==> config.mk <==
export PLATFORM = asap7
export DESIGN_NAME = cd_7seg_scan_ctrl
export DESIGN_NICKNAME = d
export VERILOG_FILES = /design/src/rtl/cd_7seg_pkg.sv /design/src/rtl/cd_bcd7seg_dec.sv /design/src/rtl/cd_7seg_scan_ctrl.sv
export SDC_FILE = /design/constraint.sdc
export NUM_CORES = 1
export LEC_CHECK = 0
export ABC_CLOCK_PERIOD_IN_PS = 320
export BUFFER_PORTS_ARGS = -buffer_cell BUFx3_ASAP7_75t_R
export CAP_MARGIN = 20
export CORE_MARGIN = 2
export CORE_UTILIZATION = 44
export CORNER = BC
export DETAILED_ROUTE_END_ITERATION = 10
export HOLD_SLACK_MARGIN = 10.0
export PLACE_DENSITY = 0.61
export SLEW_MARGIN = 15
export SYNTH_ARGS = -nofsm -noshare
export SYNTH_HDL_FRONTEND = slang
export SYNTH_SLANG_ARGS = --single-unit
==> constraint.sdc <==
# times in ps, capacitances in fF
create_clock -name clk -period 320 [get_ports clk]
set_clock_uncertainty 10 [all_clocks]
set_input_delay 48 -clock clk [delete_from_list [all_inputs] [get_ports clk]]
set_output_delay 48 -clock clk [all_outputs]
set_load 10 [all_outputs]
==> src/rtl/cd_7seg_pkg.sv <==
// Shared types and segment encodings for the 7-segment scan controller.
// Segment vectors are active-low with bit 0 = segment a through bit 6 = segment g.
package cd_7seg_pkg;

  typedef enum logic [1:0] {
    IDLE = 2'd0,
    DEAD = 2'd1,
    ON   = 2'd2
  } scan_state_t;

  localparam logic [6:0] SEG_OFF = 7'h7F;

  localparam logic [6:0] SEG_0 = 7'h40;
  localparam logic [6:0] SEG_1 = 7'h79;
  localparam logic [6:0] SEG_2 = 7'h24;
  localparam logic [6:0] SEG_3 = 7'h30;
  localparam logic [6:0] SEG_4 = 7'h19;
  localparam logic [6:0] SEG_5 = 7'h12;
  localparam logic [6:0] SEG_6 = 7'h02;
  localparam logic [6:0] SEG_7 = 7'h78;
  localparam logic [6:0] SEG_8 = 7'h00;
  localparam logic [6:0] SEG_9 = 7'h10;

  // Non-decimal codes 10..15 render as a dark digit.
  function automatic logic [6:0] seg_pattern(input logic [3:0] code);
    logic [6:0] pat;
    case (code)
      4'd0:    pat = SEG_0;
      4'd1:    pat = SEG_1;
      4'd2:    pat = SEG_2;
      4'd3:    pat = SEG_3;
      4'd4:    pat = SEG_4;
      4'd5:    pat = SEG_5;
      4'd6:    pat = SEG_6;
      4'd7:    pat = SEG_7;
      4'd8:    pat = SEG_8;
      4'd9:    pat = SEG_9;
      default: pat = SEG_OFF;
    endcase
    return pat;
  endfunction

endpackage

==> src/rtl/cd_bcd7seg_dec.sv <==
// BCD to active-low 7-segment decoder with a forced-blank input.
// Purely combinational, zero latency; no flow control.
module cd_bcd7seg_dec
  import cd_7seg_pkg::*;
(
  input  logic [3:0] bcd,
  input  logic       blank,
  output logic [6:0] seg
);

  always_comb begin
    seg = SEG_OFF;
    if (!blank) seg = seg_pattern(bcd);
  end

endmodule

==> src/rtl/cd_7seg_scan_ctrl.sv <==
// Double-buffered, time-multiplexed scan controller for a common-anode N-digit display.
// Registered outputs change on the edge that enters each DEAD/ON phase; no backpressure, load is fire-and-forget.
module cd_7seg_scan_ctrl
  import cd_7seg_pkg::*;
#(
  parameter int N_DIGITS  = 4,
  parameter int DIGIT_CYC = 100000,
  parameter int DEAD_CYC  = 1000,
  parameter int CNT_W     = 17
) (
  input  logic                  clk,
  input  logic                  rst_n,
  input  logic                  en,
  input  logic                  load,
  input  logic [4*N_DIGITS-1:0] digits_in,
  input  logic [N_DIGITS-1:0]   dp_in,
  input  logic                  lz_blank,
  output logic [N_DIGITS-1:0]   an,
  output logic [6:0]            seg,
  output logic                  dp,
  output logic                  upd_ack,
  output logic                  frame_done
);

  localparam int IDX_W = (N_DIGITS > 1) ? $clog2(N_DIGITS) : 1;

  localparam logic [CNT_W-1:0] DEAD_LAST = CNT_W'(DEAD_CYC - 1);
  localparam logic [CNT_W-1:0] SLOT_LAST = CNT_W'(DIGIT_CYC - 1);
  localparam logic [IDX_W-1:0] IDX_LAST  = IDX_W'(N_DIGITS - 1);

  scan_state_t                state;
  logic [CNT_W-1:0]           cnt;
  logic [IDX_W-1:0]           idx;

  logic                       pend;
  logic [N_DIGITS-1:0][3:0]   pend_dig;
  logic [N_DIGITS-1:0]        pend_dp;
  logic [N_DIGITS-1:0][3:0]   act_dig;
  logic [N_DIGITS-1:0]        act_dp;

  logic [N_DIGITS-1:0]        lz_blk;
  logic [N_DIGITS-1:0]        an_lit;
  logic [6:0]                 dec_seg;
  logic                       wrap;
  logic                       xfer;

  // A digit is a leading zero only if it and every digit above it are zero.
  always_comb begin : lz_scan
    logic nz_above;
    nz_above = 1'b0;
    lz_blk   = '0;
    for (int k = N_DIGITS - 1; k >= 0; k--) begin
      nz_above  = nz_above | (act_dig[k] != 4'd0);
      lz_blk[k] = lz_blank && (k != 0) && !nz_above;
    end
  end

  always_comb begin
    an_lit      = '1;
    an_lit[idx] = 1'b0;
  end

  cd_bcd7seg_dec u_dec (
    .bcd   (act_dig[idx]),
    .blank (lz_blk[idx]),
    .seg   (dec_seg)
  );

  assign wrap = en && (state == ON) && (cnt == SLOT_LAST) && (idx == IDX_LAST);
  assign xfer = (state == IDLE) || wrap;

  always_ff @(posedge clk or negedge rst_n) begin
    if (!rst_n) begin
      state      <= IDLE;
      cnt        <= '0;
      idx        <= '0;
      an         <= '1;
      seg        <= SEG_OFF;
      dp         <= 1'b1;
      frame_done <= 1'b0;
    end else begin
      frame_done <= wrap;
      an         <= '1;
      seg        <= SEG_OFF;
      dp         <= 1'b1;
      if (!en) begin
        state <= IDLE;
        cnt   <= '0;
        idx   <= '0;
      end else begin
        case (state)
          IDLE: begin
            state <= DEAD;
            cnt   <= '0;
            idx   <= '0;
          end
          DEAD: begin
            cnt <= cnt + CNT_W'(1);
            if (cnt == DEAD_LAST) begin
              state <= ON;
              an    <= an_lit;
              seg   <= dec_seg;
              dp    <= ~act_dp[idx];
            end
          end
          ON: begin
            if (cnt == SLOT_LAST) begin
              state <= DEAD;
              cnt   <= '0;
              idx   <= (idx == IDX_LAST) ? '0 : idx + IDX_W'(1);
            end else begin
              cnt <= cnt + CNT_W'(1);
              an  <= an_lit;
              seg <= dec_seg;
              dp  <= ~act_dp[idx];
            end
          end
          default: state <= IDLE;
        endcase
      end
    end
  end

  // A load that lands on a transfer edge goes straight to the active frame.
  always_ff @(posedge clk or negedge rst_n) begin
    if (!rst_n) begin
      pend     <= 1'b0;
      pend_dig <= '0;
      pend_dp  <= '0;
      act_dig  <= '0;
      act_dp   <= '0;
      upd_ack  <= 1'b0;
    end else begin
      upd_ack <= 1'b0;
      if (xfer && (load || pend)) begin
        act_dig <= load ? digits_in : pend_dig;
        act_dp  <= load ? dp_in : pend_dp;
        pend    <= 1'b0;
        upd_ack <= 1'b1;
      end else if (load) begin
        pend_dig <= digits_in;
        pend_dp  <= dp_in;
        pend     <= 1'b1;
      end
    end
  end

endmodule
==> results.yml, run 1 <==
sta:
  finalCritPeriodShare_pct: 89.2
  finalSetupViolCount: 0
  hold_slack_ps: 6.01
  tightest_slew_ps: 177
  final_max_slew_viol_count: 0
  grt_setup_unrepaired: "no"
  hold_viol: 0
  period_needed_ps: 285
  fmax_ghz: 3.50
  setup_tns_ps: 0
  relSlewSlack_pct: 44.8
yosys:
  synthFlopType: "DFFASRHQNx1"
  yosysSeqAreaShare_pct: 48.8
  synth_area_um2: 59.0
  yosys.cell_types.count: 37
  synthCells: 403
  synth_seq_cells: 76
  syn_area_per_cell_um2: 0.146
  async_flop_share_pct: 100
  yosys_warnings: 1
placement:
  placed_area_um2: 67.0
  placedCellCount: 586
  place_congestion: 0.541
  dpl.hpwl_um: 737
  place.port_buffers: 38
layout:
  instances_no_fill: 629
  final_nets: 565
  antenna_cells: 0
  fillers: 731
  syn_to_final_growth_pct: 20.1
  layout-drive-gt1-share_pct: 31.2
  final_cell_area_um2: 70.9
die:
  die_w_um: 15.6
  die_area_um2: 243
  ioPinCount: 39
  core_um2: 130
  fp-row-count: 42
  fp.dieH_um: 15.6
  initial_core_util_pct: 45.2
drt:
  wl_per_cell_um: 1.61
  via_count: 3857
  drt_wl_total_mm: 1.02
  ant_nets: 0
  drt_iter0_drc: 108
  viasPerCell: 6.13
  firstDrtPassIters: 3
  drc: 0
clocking:
  cts-htree-levels: 3
  cts_sinks: 76
  cts_tree: "built"
  cts_max_path_buffers: 2
  cts_resized: 0
  cts_setup_buffers: 0
  cts_root_buffer: "BUFx4"
  clk_latency_ps: 48
  numCtsBuffers: 9
  path_clk_slew_ps: 18
worst_setup_path:
  end_kind: "flop"
  crit_arrival_ps: 319
  critPathLaunchType: "flop"
  criticalPathCategory: "flop to flop"
  r2r_end: "act_dig[0]$_DFFE_PN0P_"
  r2r_cells: 5
  slowest_stage: "DFFASRHQNx1"
  crit_end: "act_dig[0]$_DFFE_PN0P_"
  crit_top_cell: "OR5x1"
  reg2reg_slack_ps: 35
  critPathMaxFanout: 21
  worstPathCellList: "OR5x1 > OR5x1 > OA31x2 > OR2x2 > OA21x2"
  r2r-start: "cnt[0]$_DFFE_PN0P_"
  worst_setup_path_startpoint: "cnt[0]$_DFFE_PN0P_"
  crit_required_ps: 353
  cpPeakStageDelay_ps: 58
power:
  power_uw: 777
  peakVddDrop_uv: 3310
  p_per_area_nw_per_um2: 11000
  p_leak_nw: 34.5
hold_path:
  hp-class: "primary input to asynchronous set/reset pin"
grt:
  first_global_vias: 3484
  grtUsageTotal_pct: 5.23
  grt_pass1_wl_mm: 1.68
  grt_max_degree: 66
  overflow: 0
outcome:
  outcome: "finished, final reports clean"
run:
  maxCapViolCount: 0
cells by family after synthesis:
kind of cell / Yosys count / synth area share, %
fa+ha+maj: 1 / 0.222
buf+inv: 58 / 5.76
compound gates: 115 / 20.8
simple gates: 145 / 22.4
other cells: 1 / 0.0741
xor+xnor: 7 / 1.90
flops: 76 / 48.8
area by class of cell:
cell class              count  area, um2  share of cell area [%]
flip-flops and latches     76       28.8                    40.7
clock inverters             2      0.175                   0.247
tie cells                  76       3.32                    4.69
repair buffers             72       5.96                    8.41
well taps                  84       2.45                    3.46
inverters                  37       1.63                    2.30
clock buffers              14       1.75                    2.47
multi-input cells         268       26.8                    37.8
layer usage:
layer / track usage (%) / routed length (um) / up-vias
M1: - / - / 1563
M2: 11.9 / 425 / 2129
M3: 9.79 / 482 / 137
M4: 2.18 / 76 / 28
M5: 1.77 / 31 / 0
M6: 0 / 0 / 0
M7: 0 / 0 / -
registers in the layout, summed over array words and instances (netlist names):
name	count
cnt	17
act_dig	16
pend_dig	16
seg	7
act_dp	4
an	4
pend_dp	4
idx	2
state	2
dp	1
frame_done	1
pend	1
upd_ack	1
power by group:
part,total [mW],switching [mW],internal (mW)
clock network,0.262,0.125,0.138
logic,0.171,0.0819,0.0893
registers,0.344,0.0319,0.312
total,0.777,0.238,0.539
cell usage in the layout, fill, tap and decap left out, types with 2 or more instances in the layout:
cell         Yosys  layout
BUFx2           11      28
XOR2x2           4       4
AND3x1          19      19
OA21x2          26      26
BUFx8            0       3
XNOR2x2          3       3
OA31x2           2       2
INVx4            0       2
NAND2x1         24      24
OR4x1            7       7
OR3x1           12      12
INVx1           36      36
OR4x2            2       2
AO221x2          2       2
BUFx4            0       9
NOR2x1          44      44
OA211x2         10      10
AND4x1           3       3
AND2x2          15      15
TIEHIx1          1      76
AND5x1           2       2
OR2x2           10      10
BUFx3            8      44
AO21x1          40      40
OR5x1            4       4
OAI21x1         27      27
AO21x2           3       3
DFFASRHQNx1     76      76
cell usage after synthesis (all sizes together), types with 3 or more instances:
| cell | n | area share (%) |
|---|---|---|
| DFFASRHQN | 76 | 49 |
| NOR2 | 44 | 6.5 |
| AO21 | 43 | 6.4 |
| INV | 37 | 2.8 |
| OAI21 | 27 | 5.3 |
| OA21 | 26 | 4.5 |
| NAND2 | 25 | 3.8 |
| BUF | 21 | 3.0 |
| AND3 | 19 | 2.8 |
| AND2 | 15 | 2.2 |
| OR3 | 13 | 2.0 |
| OA211 | 10 | 2.0 |
| OR2 | 10 | 1.5 |
| OR4 | 9 | 1.6 |
| OR5 | 4 | 0.79 |
| XOR2 | 4 | 1.1 |
| AND4 | 3 | 0.52 |
| XNOR2 | 3 | 0.82 |
metrics by stage:
step                setup WS (ps)  utilization (%)
floorplan                    75.5                -
global placement             42.8             51.4
detailed placement           40.7             51.4
CTS                          36.8             54.0
global route                 26.4             54.3
finish                       34.6             54.3
worst min-delay path by stage:
stage          cells after the start  slack, ps                      from                       end
2_1_floorplan                      0         12                     rst_n           an[0]$_DFF_PN1_
3_3_place_gp                       2         38     act_dp[3]$_DFFE_PN0P_     act_dp[3]$_DFFE_PN0P_
3_5_place_dp                       2         39  pend_dig[10]$_DFFE_PN0N_  pend_dig[10]$_DFFE_PN0N_
4_1_cts                            3         11                  dp_in[3]    pend_dp[3]$_DFFE_PN0N_
5_1_grt                            3         10              digits_in[8]   pend_dig[8]$_DFFE_PN0N_
6_report                           1          6                     rst_n        cnt[5]$_DFFE_PN0P_
worst max-delay path: cells and delay by family (launching register included):
kind | cells | cell delay [ps]
AND/OR/NAND/NOR | 3 | 138
AO/OA/AOI/OAI | 2 | 67
flip-flops | 1 | 58
what timing repair did:
action / 4_1_cts / 5_1_grt
hold buffers: 21 / 6
hold endpoints to repair: 21 / 6
endpoints found under the setup margin: 0 / 0
No activity file was read; power rests on OpenSTA's default activity.
==> inputs of run 2 (changes only) <==
--- a/config.mk
+++ b/config.mk
@@ -9,11 +9,12 @@
 export BUFFER_PORTS_ARGS = -buffer_cell BUFx3_ASAP7_75t_R
 export CAP_MARGIN = 20
 export CORE_MARGIN = 2
-export CORE_UTILIZATION = 44
+export CORE_UTILIZATION = 56
 export CORNER = BC
 export DETAILED_ROUTE_END_ITERATION = 10
+export GPL_TIMING_DRIVEN = 0
 export HOLD_SLACK_MARGIN = 10.0
-export PLACE_DENSITY = 0.61
+export PLACE_DENSITY = 0.74
 export SLEW_MARGIN = 15
 export SYNTH_ARGS = -nofsm -noshare
 export SYNTH_HDL_FRONTEND = slang
==> run 2 against run 1 <==
Effect of this change:
- sequential cell count unchanged
- final area increased by 2.3%
- sequential share of layout area decreased by 0.91 points
- largest power group unchanged
- non-clock buffer count increased by 28
- first-iteration DRC count decreased by 10%
- via count increased by 6.0%
- die area decreased by 16%
- clock power decreased by 18%
- wire length increased by 4.3%
- critical endpoint is now seg[3]$_DFF_PN1_
- power decreased by 4.9%
- worst hold slack improved by 7.3 ps
==> results.yml, run 2 (synthesis gave the netlist of run 1 again) <==
power:
  p_per_area_nw_per_um2: 10200
  power_uw: 739
  p_leak_nw: 36.0
  combPwrFrac_pct: 24.5
  p_int_uw: 499
  p_switching_uw: 240
  peakVddDrop_uv: 4510
  pwr-share-clk_pct: 29.2
  switching_share_pct: 32.4
  pwr-share-seq_pct: 46.4
sta:
  hold_viol: 0
  final_max_slew_viol_count: 0
  period_needed_ps: 264
  tightest_slew_ps: 77.3
  setup_tns_ps: 0
  finalCritPeriodShare_pct: 82.6
  fmax_ghz: 3.78
  timing.final.ws_setup_ps: 55.7
  relSlewSlack_pct: 75.9
  grt_setup_unrepaired: "no"
  finalSetupViolCount: 0
worst_setup_path:
  end_kind: "flop"
  crit_family: "compound AO/OA/AOI/OAI gates"
  critPathMaxFanout: 6
  slowest_stage: "DFFASRHQNx1"
  worstPathCellList: "OR5x1 > OR5x1 > BUFx6f > OAI21x1 > AO221x2 > AO221x2"
  critPathLaunchType: "flop"
  crit_required_ps: 343
  cpPeakStageDelay_ps: 61
  criticalPathCategory: "flop to flop"
  critPathBufInv: 1
  crit_arrival_ps: 288
layout:
  fin_util_pct: 71.1
  final_cell_mix: "76 x DFFASRHQNx1, 76 x TIEHIx1, 63 x BUFx2"
  layout-drive-gt1-share_pct: 34.6
  max_flop_register: "cnt"
  syn_to_final_growth_pct: 22.8
  final_nets: 593
  reg_top3: "cnt: 17 flops, act_dig: 16 flops, pend_dig: 16 flops"
  antenna_cells: 0
  instances_no_fill: 647
  largest_register_ffs: 17
drt:
  drt_iter0_drc: 97
  wl_per_cell_um: 1.64
  drt_wl_total_mm: 1.06
  drc: 0
  ant_nets: 0
  viasPerCell: 6.32
  via_count: 4088
  firstDrtPassIters: 4
clocking:
  clk_latency_ps: 48
  cts_resized: 0
  cts_root_buffer: "BUFx2"
  path_clk_slew_ps: 26
  cts_sinks: 76
  cts_tree: "built"
  cts-htree-levels: 3
  cts_max_path_buffers: 2
  numCtsBuffers: 9
grt:
  grt_max_degree: 45
  grtUsageTotal_pct: 6.30
  first_global_vias: 3697
  overflow: 0
  grt_pass1_wl_mm: 1.74
outcome:
  outcome: "finished, final reports clean"
placement:
  dpl.hpwl_um: 779
  place.port_buffers: 37
  placedCellCount: 590
  place_ws_ps: 63.1
  place_congestion: 0.556
hold_path:
  hp-class: "primary input to flop"
die:
  fp.dieH_um: 14.3
  initial_core_util_pct: 57.9
  ioPinCount: 39
  die_w_um: 14.3
  core_um2: 102
  die_area_um2: 204
  fp-row-count: 37
run:
  maxCapViolCount: 0
## run 2: timing repair
item,in CTS,in global routing
setup endpoints to repair,0,0
setup buffers,0,0
hold endpoints to repair,42,16
hold buffers,25,16
## run 2: final cells by class
| cell class | count | area [um2] |
|---|---|---|
| Inverter | 37 | 1.63 |
| Clock buffer | 13 | 1.27 |
| Fill cell | 545 | 29.5 |
| Multi-Input combinational cell | 268 | 26.8 |
| Tie cell | 76 | 3.32 |
| Tap cell | 74 | 2.16 |
| Clock inverter | 3 | 0.219 |
| Sequential cell | 76 | 28.8 |
| Buffer | 21 | 1.76 |
| Timing Repair Buffer | 79 | 6.55 |
## run 2: tightest hold or removal path, delay by kind of cell
kind | cells | cell delay (ps)
buf+inv | 2 | 22
compound gates | 1 | 15
## run 2: worst paths after layout
check	from	to	slack, ps	cells past startpoint
setup / recovery	cnt[0]$_DFFE_PN0P_	seg[3]$_DFF_PN1_	56	6
hold / removal	dp_in[1]	pend_dp[1]$_DFFE_PN0N_	13	3
setup reg to reg	cnt[0]$_DFFE_PN0P_	seg[3]$_DFF_PN1_	56	6
hold reg to reg	act_dp[3]$_DFFE_PN0P_	act_dp[3]$_DFFE_PN0P_	39	2
max in group asynchronous	rst_n	dp$_DFF_PN1_	216	4
min in group asynchronous	rst_n	cnt[3]$_DFFE_PN0P_	17	3
## run 2: layer usage
metal | wire length [um] | global-route usage [%] | vias to the layer above
M7 | 0 | 0 | -
M3 | 532 | 12.5 | 208
M6 | 0 | 0 | 0
M4 | 83 | 1.95 | 31
M1 | - | - | 1619
M5 | 37 | 2.17 | 0
M2 | 406 | 14.1 | 2230
## run 2: power groups by stage
stage / Sequential (mW) / Clock (mW) / Combinational (mW)
floorplan: 0.348 / 0 / 0.140
global placement: 0.351 / 0 / 0.166
detailed placement: 0.352 / 0 / 0.169
CTS: 0.343 / 0.219 / 0.176
global route: 0.345 / 0.231 / 0.190
finish: 0.343 / 0.216 / 0.181
## run 2: per-stage QoR
step | area [um2] | hold WS, ps
4_1_cts | 71.3 | 10.1
6_report | 72.5 | 13.3
2_1_floorplan | 62.3 | 12.2
3_3_place_gp | 67.7 | 38.3
3_5_place_dp | 68.0 | 38.7
5_1_grt | 72.5 | 9.71
==> inputs of run 3 (changes only) <==
--- a/config.mk
+++ b/config.mk
@@ -5,7 +5,7 @@
 export SDC_FILE = /design/constraint.sdc
 export NUM_CORES = 1
 export LEC_CHECK = 0
-export ABC_CLOCK_PERIOD_IN_PS = 320
+export ABC_CLOCK_PERIOD_IN_PS = 250
 export BUFFER_PORTS_ARGS = -buffer_cell BUFx3_ASAP7_75t_R
 export CAP_MARGIN = 20
 export CORE_MARGIN = 2
==> constraint.sdc (replaced) <==
# times in ps, capacitances in fF
create_clock -name clk -period 250 [get_ports clk]
set_clock_uncertainty 10 [all_clocks]
set_input_delay 37.5 -clock clk [delete_from_list [all_inputs] [get_ports clk]]
set_output_delay 37.5 -clock clk [all_outputs]
set_load 10 [all_outputs]
==> run 3 against run 2 <==
Effect of this change:
- setup slack worse by 53 ps
- non-clock buffer count increased by 14
- worst hold slack worse by 0.83 ps
- sequential cell count unchanged
- largest cell class unchanged
- critical endpoint unchanged
- cell count up 2.2%
==> results.yml, run 3 (synthesis gave the netlist of run 1 again) <==
outcome:
  outcome: "finished, final reports clean"
layout:
  reg_top3: "cnt: 17 flops, act_dig: 16 flops, pend_dig: 16 flops"
  largest_register_ffs: 17
  fillers: 547
  final_cell_mix: "76 x DFFASRHQNx1, 76 x TIEHIx1, 72 x BUFx2"
  antenna_cells: 0
  max_flop_register: "cnt"
  final_nets: 607
  syn_to_final_growth_pct: 24.7
  layout-drive-gt1-share_pct: 36.1
sta:
  finalSetupViolCount: 0
  fmax_ghz: 4.05
  grt_setup_unrepaired: "no"
  tightest_slew_ps: 75.4
  hold_slack_ps: 12.5
  hold_viol: 0
  period_needed_ps: 247
  relSlewSlack_pct: 76.4
  final_max_slew_viol_count: 0
  finalCritPeriodShare_pct: 98.7
power:
  peakVddDrop_uv: 5790
  p_leak_nw: 37.1
  p_per_area_nw_per_um2: 12900
  power_uw: 952
clocking:
  cts_max_path_buffers: 2
  clk_latency_ps: 48
  cts-htree-levels: 3
  numCtsBuffers: 9
  cts_root_buffer: "BUFx2"
  cts_resized: 0
  cts_tree: "built"
  cts_sinks: 76
  path_clk_slew_ps: 28
worst_setup_path:
  worstPathCellList: "OR5x1 > OR5x1 > BUFx6f > OAI21x1 > AO221x2 > AO221x2"
  crit_arrival_ps: 270
  end_kind: "flop"
  criticalPathCategory: "flop to flop"
  cpPeakStageDelay_ps: 52
  slowest_stage: "DFFASRHQNx1"
  critPathLaunchType: "flop"
  critPathMaxFanout: 6
  crit_required_ps: 273
drt:
  viasPerCell: 6.29
  via_count: 4159
  drt_iter0_drc: 103
  drt_wl_total_mm: 1.09
  drc: 0
  firstDrtPassIters: 4
  wl_per_cell_um: 1.65
  ant_nets: 0
die:
  fp-row-count: 37
  core_um2: 102
  die_w_um: 14.3
  ioPinCount: 39
  initial_core_util_pct: 57.9
  fp.dieH_um: 14.3
  die_area_um2: 204
run:
  maxCapViolCount: 0
grt:
  first_global_vias: 3818
  grt_pass1_wl_mm: 1.79
  overflow: 0
  grtUsageTotal_pct: 6.49
  grt_max_degree: 45
placement:
  dpl.hpwl_um: 779
  place.port_buffers: 37
  place_congestion: 0.556
hold_path:
  hp-class: "primary input to flop"
==> run 3: cell count changes in the layout (fill, tap and decap cells not counted), sizes merged <==
cell	delta
BUF	+14
==> run 3: stage by stage <==
step / util [%] / std cells / setup WS, ps / setup TNS, ps / instance area, um2
2_1_floorplan: - / 478 / 5.51 / 0 / 62.3
3_3_place_gp: 66.4 / 589 / -7.10 / -21.0 / 67.7
3_5_place_dp: 66.7 / 590 / -6.89 / -18.2 / 68.0
4_1_cts: 71.6 / 654 / 2.20 / 0 / 73.0
5_1_grt: 72.2 / 661 / 1.26 / 0 / 73.6
6_report: 72.2 / 661 / 3.14 / 0 / 73.6
==> run 3: critical path, delay by kind of cell, from the launching register on <==
kind	cells	cell delay [ps]
AND/OR/NAND/NOR	2	77
AO/OA/AOI/OAI	3	74
flip-flops	1	52
buffers and inverters	1	17
==> run 3: power by group <==
group          internal, mW  leakage (nW)  switching [mW]
logic                 0.126          27.3           0.111
clock network         0.119          1.08           0.159
registers             0.398          8.75          0.0401
total                 0.642          37.1           0.310
==> run 3: timing repair <==
action / CTS / global route
pin swaps: 1 / 0
endpoints found under the hold margin: 72 / 5
endpoints found under the setup margin: 32 / 2
hold buffers: 45 / 5
gates cloned: 0 / 0
setup buffers: 3 / 2
==> run 3: layer usage <==
metal | global-route usage [%] | routed length (um) | up-vias
M1 | - | - | 1647
M2 | 14.3 | 412 | 2281
M3 | 13.3 | 564 | 203
M4 | 1.95 | 79 | 28
M5 | 2.09 | 32 | 0
M6 | 0 | 0 | 0
M7 | 0 | 0 | -
==> run 3: cell type report <==
cell class | instances | area [um2] | area share, %
flip-flops and latches | 76 | 28.8 | 39.2
inverters | 37 | 1.63 | 2.22
repair buffers | 93 | 7.64 | 10.4
multi-input cells | 268 | 26.8 | 36.4
tie cells | 76 | 3.32 | 4.52
clock inverters | 3 | 0.219 | 0.297
clock buffers | 13 | 1.27 | 1.72
plain buffers | 21 | 1.76 | 2.40
well taps | 74 | 2.16 | 2.93
==> run 3: final timing paths <==
path                                  startpoint                  endpoint  slack (ps)  cells past startpoint
setup / recovery              cnt[4]$_DFFE_PN0P_          seg[3]$_DFF_PN1_           3                      6
hold / removal                     digits_in[10]  pend_dig[10]$_DFFE_PN0N_          13                      5
setup reg to reg              cnt[4]$_DFFE_PN0P_          seg[3]$_DFF_PN1_           3                      6
hold reg to reg            act_dp[3]$_DFFE_PN0P_     act_dp[3]$_DFFE_PN0P_          39                      2
max in group asynchronous                  rst_n              dp$_DFF_PN1_         153                      5
min in group asynchronous                  rst_n           an[3]$_DFF_PN1_          18                      4
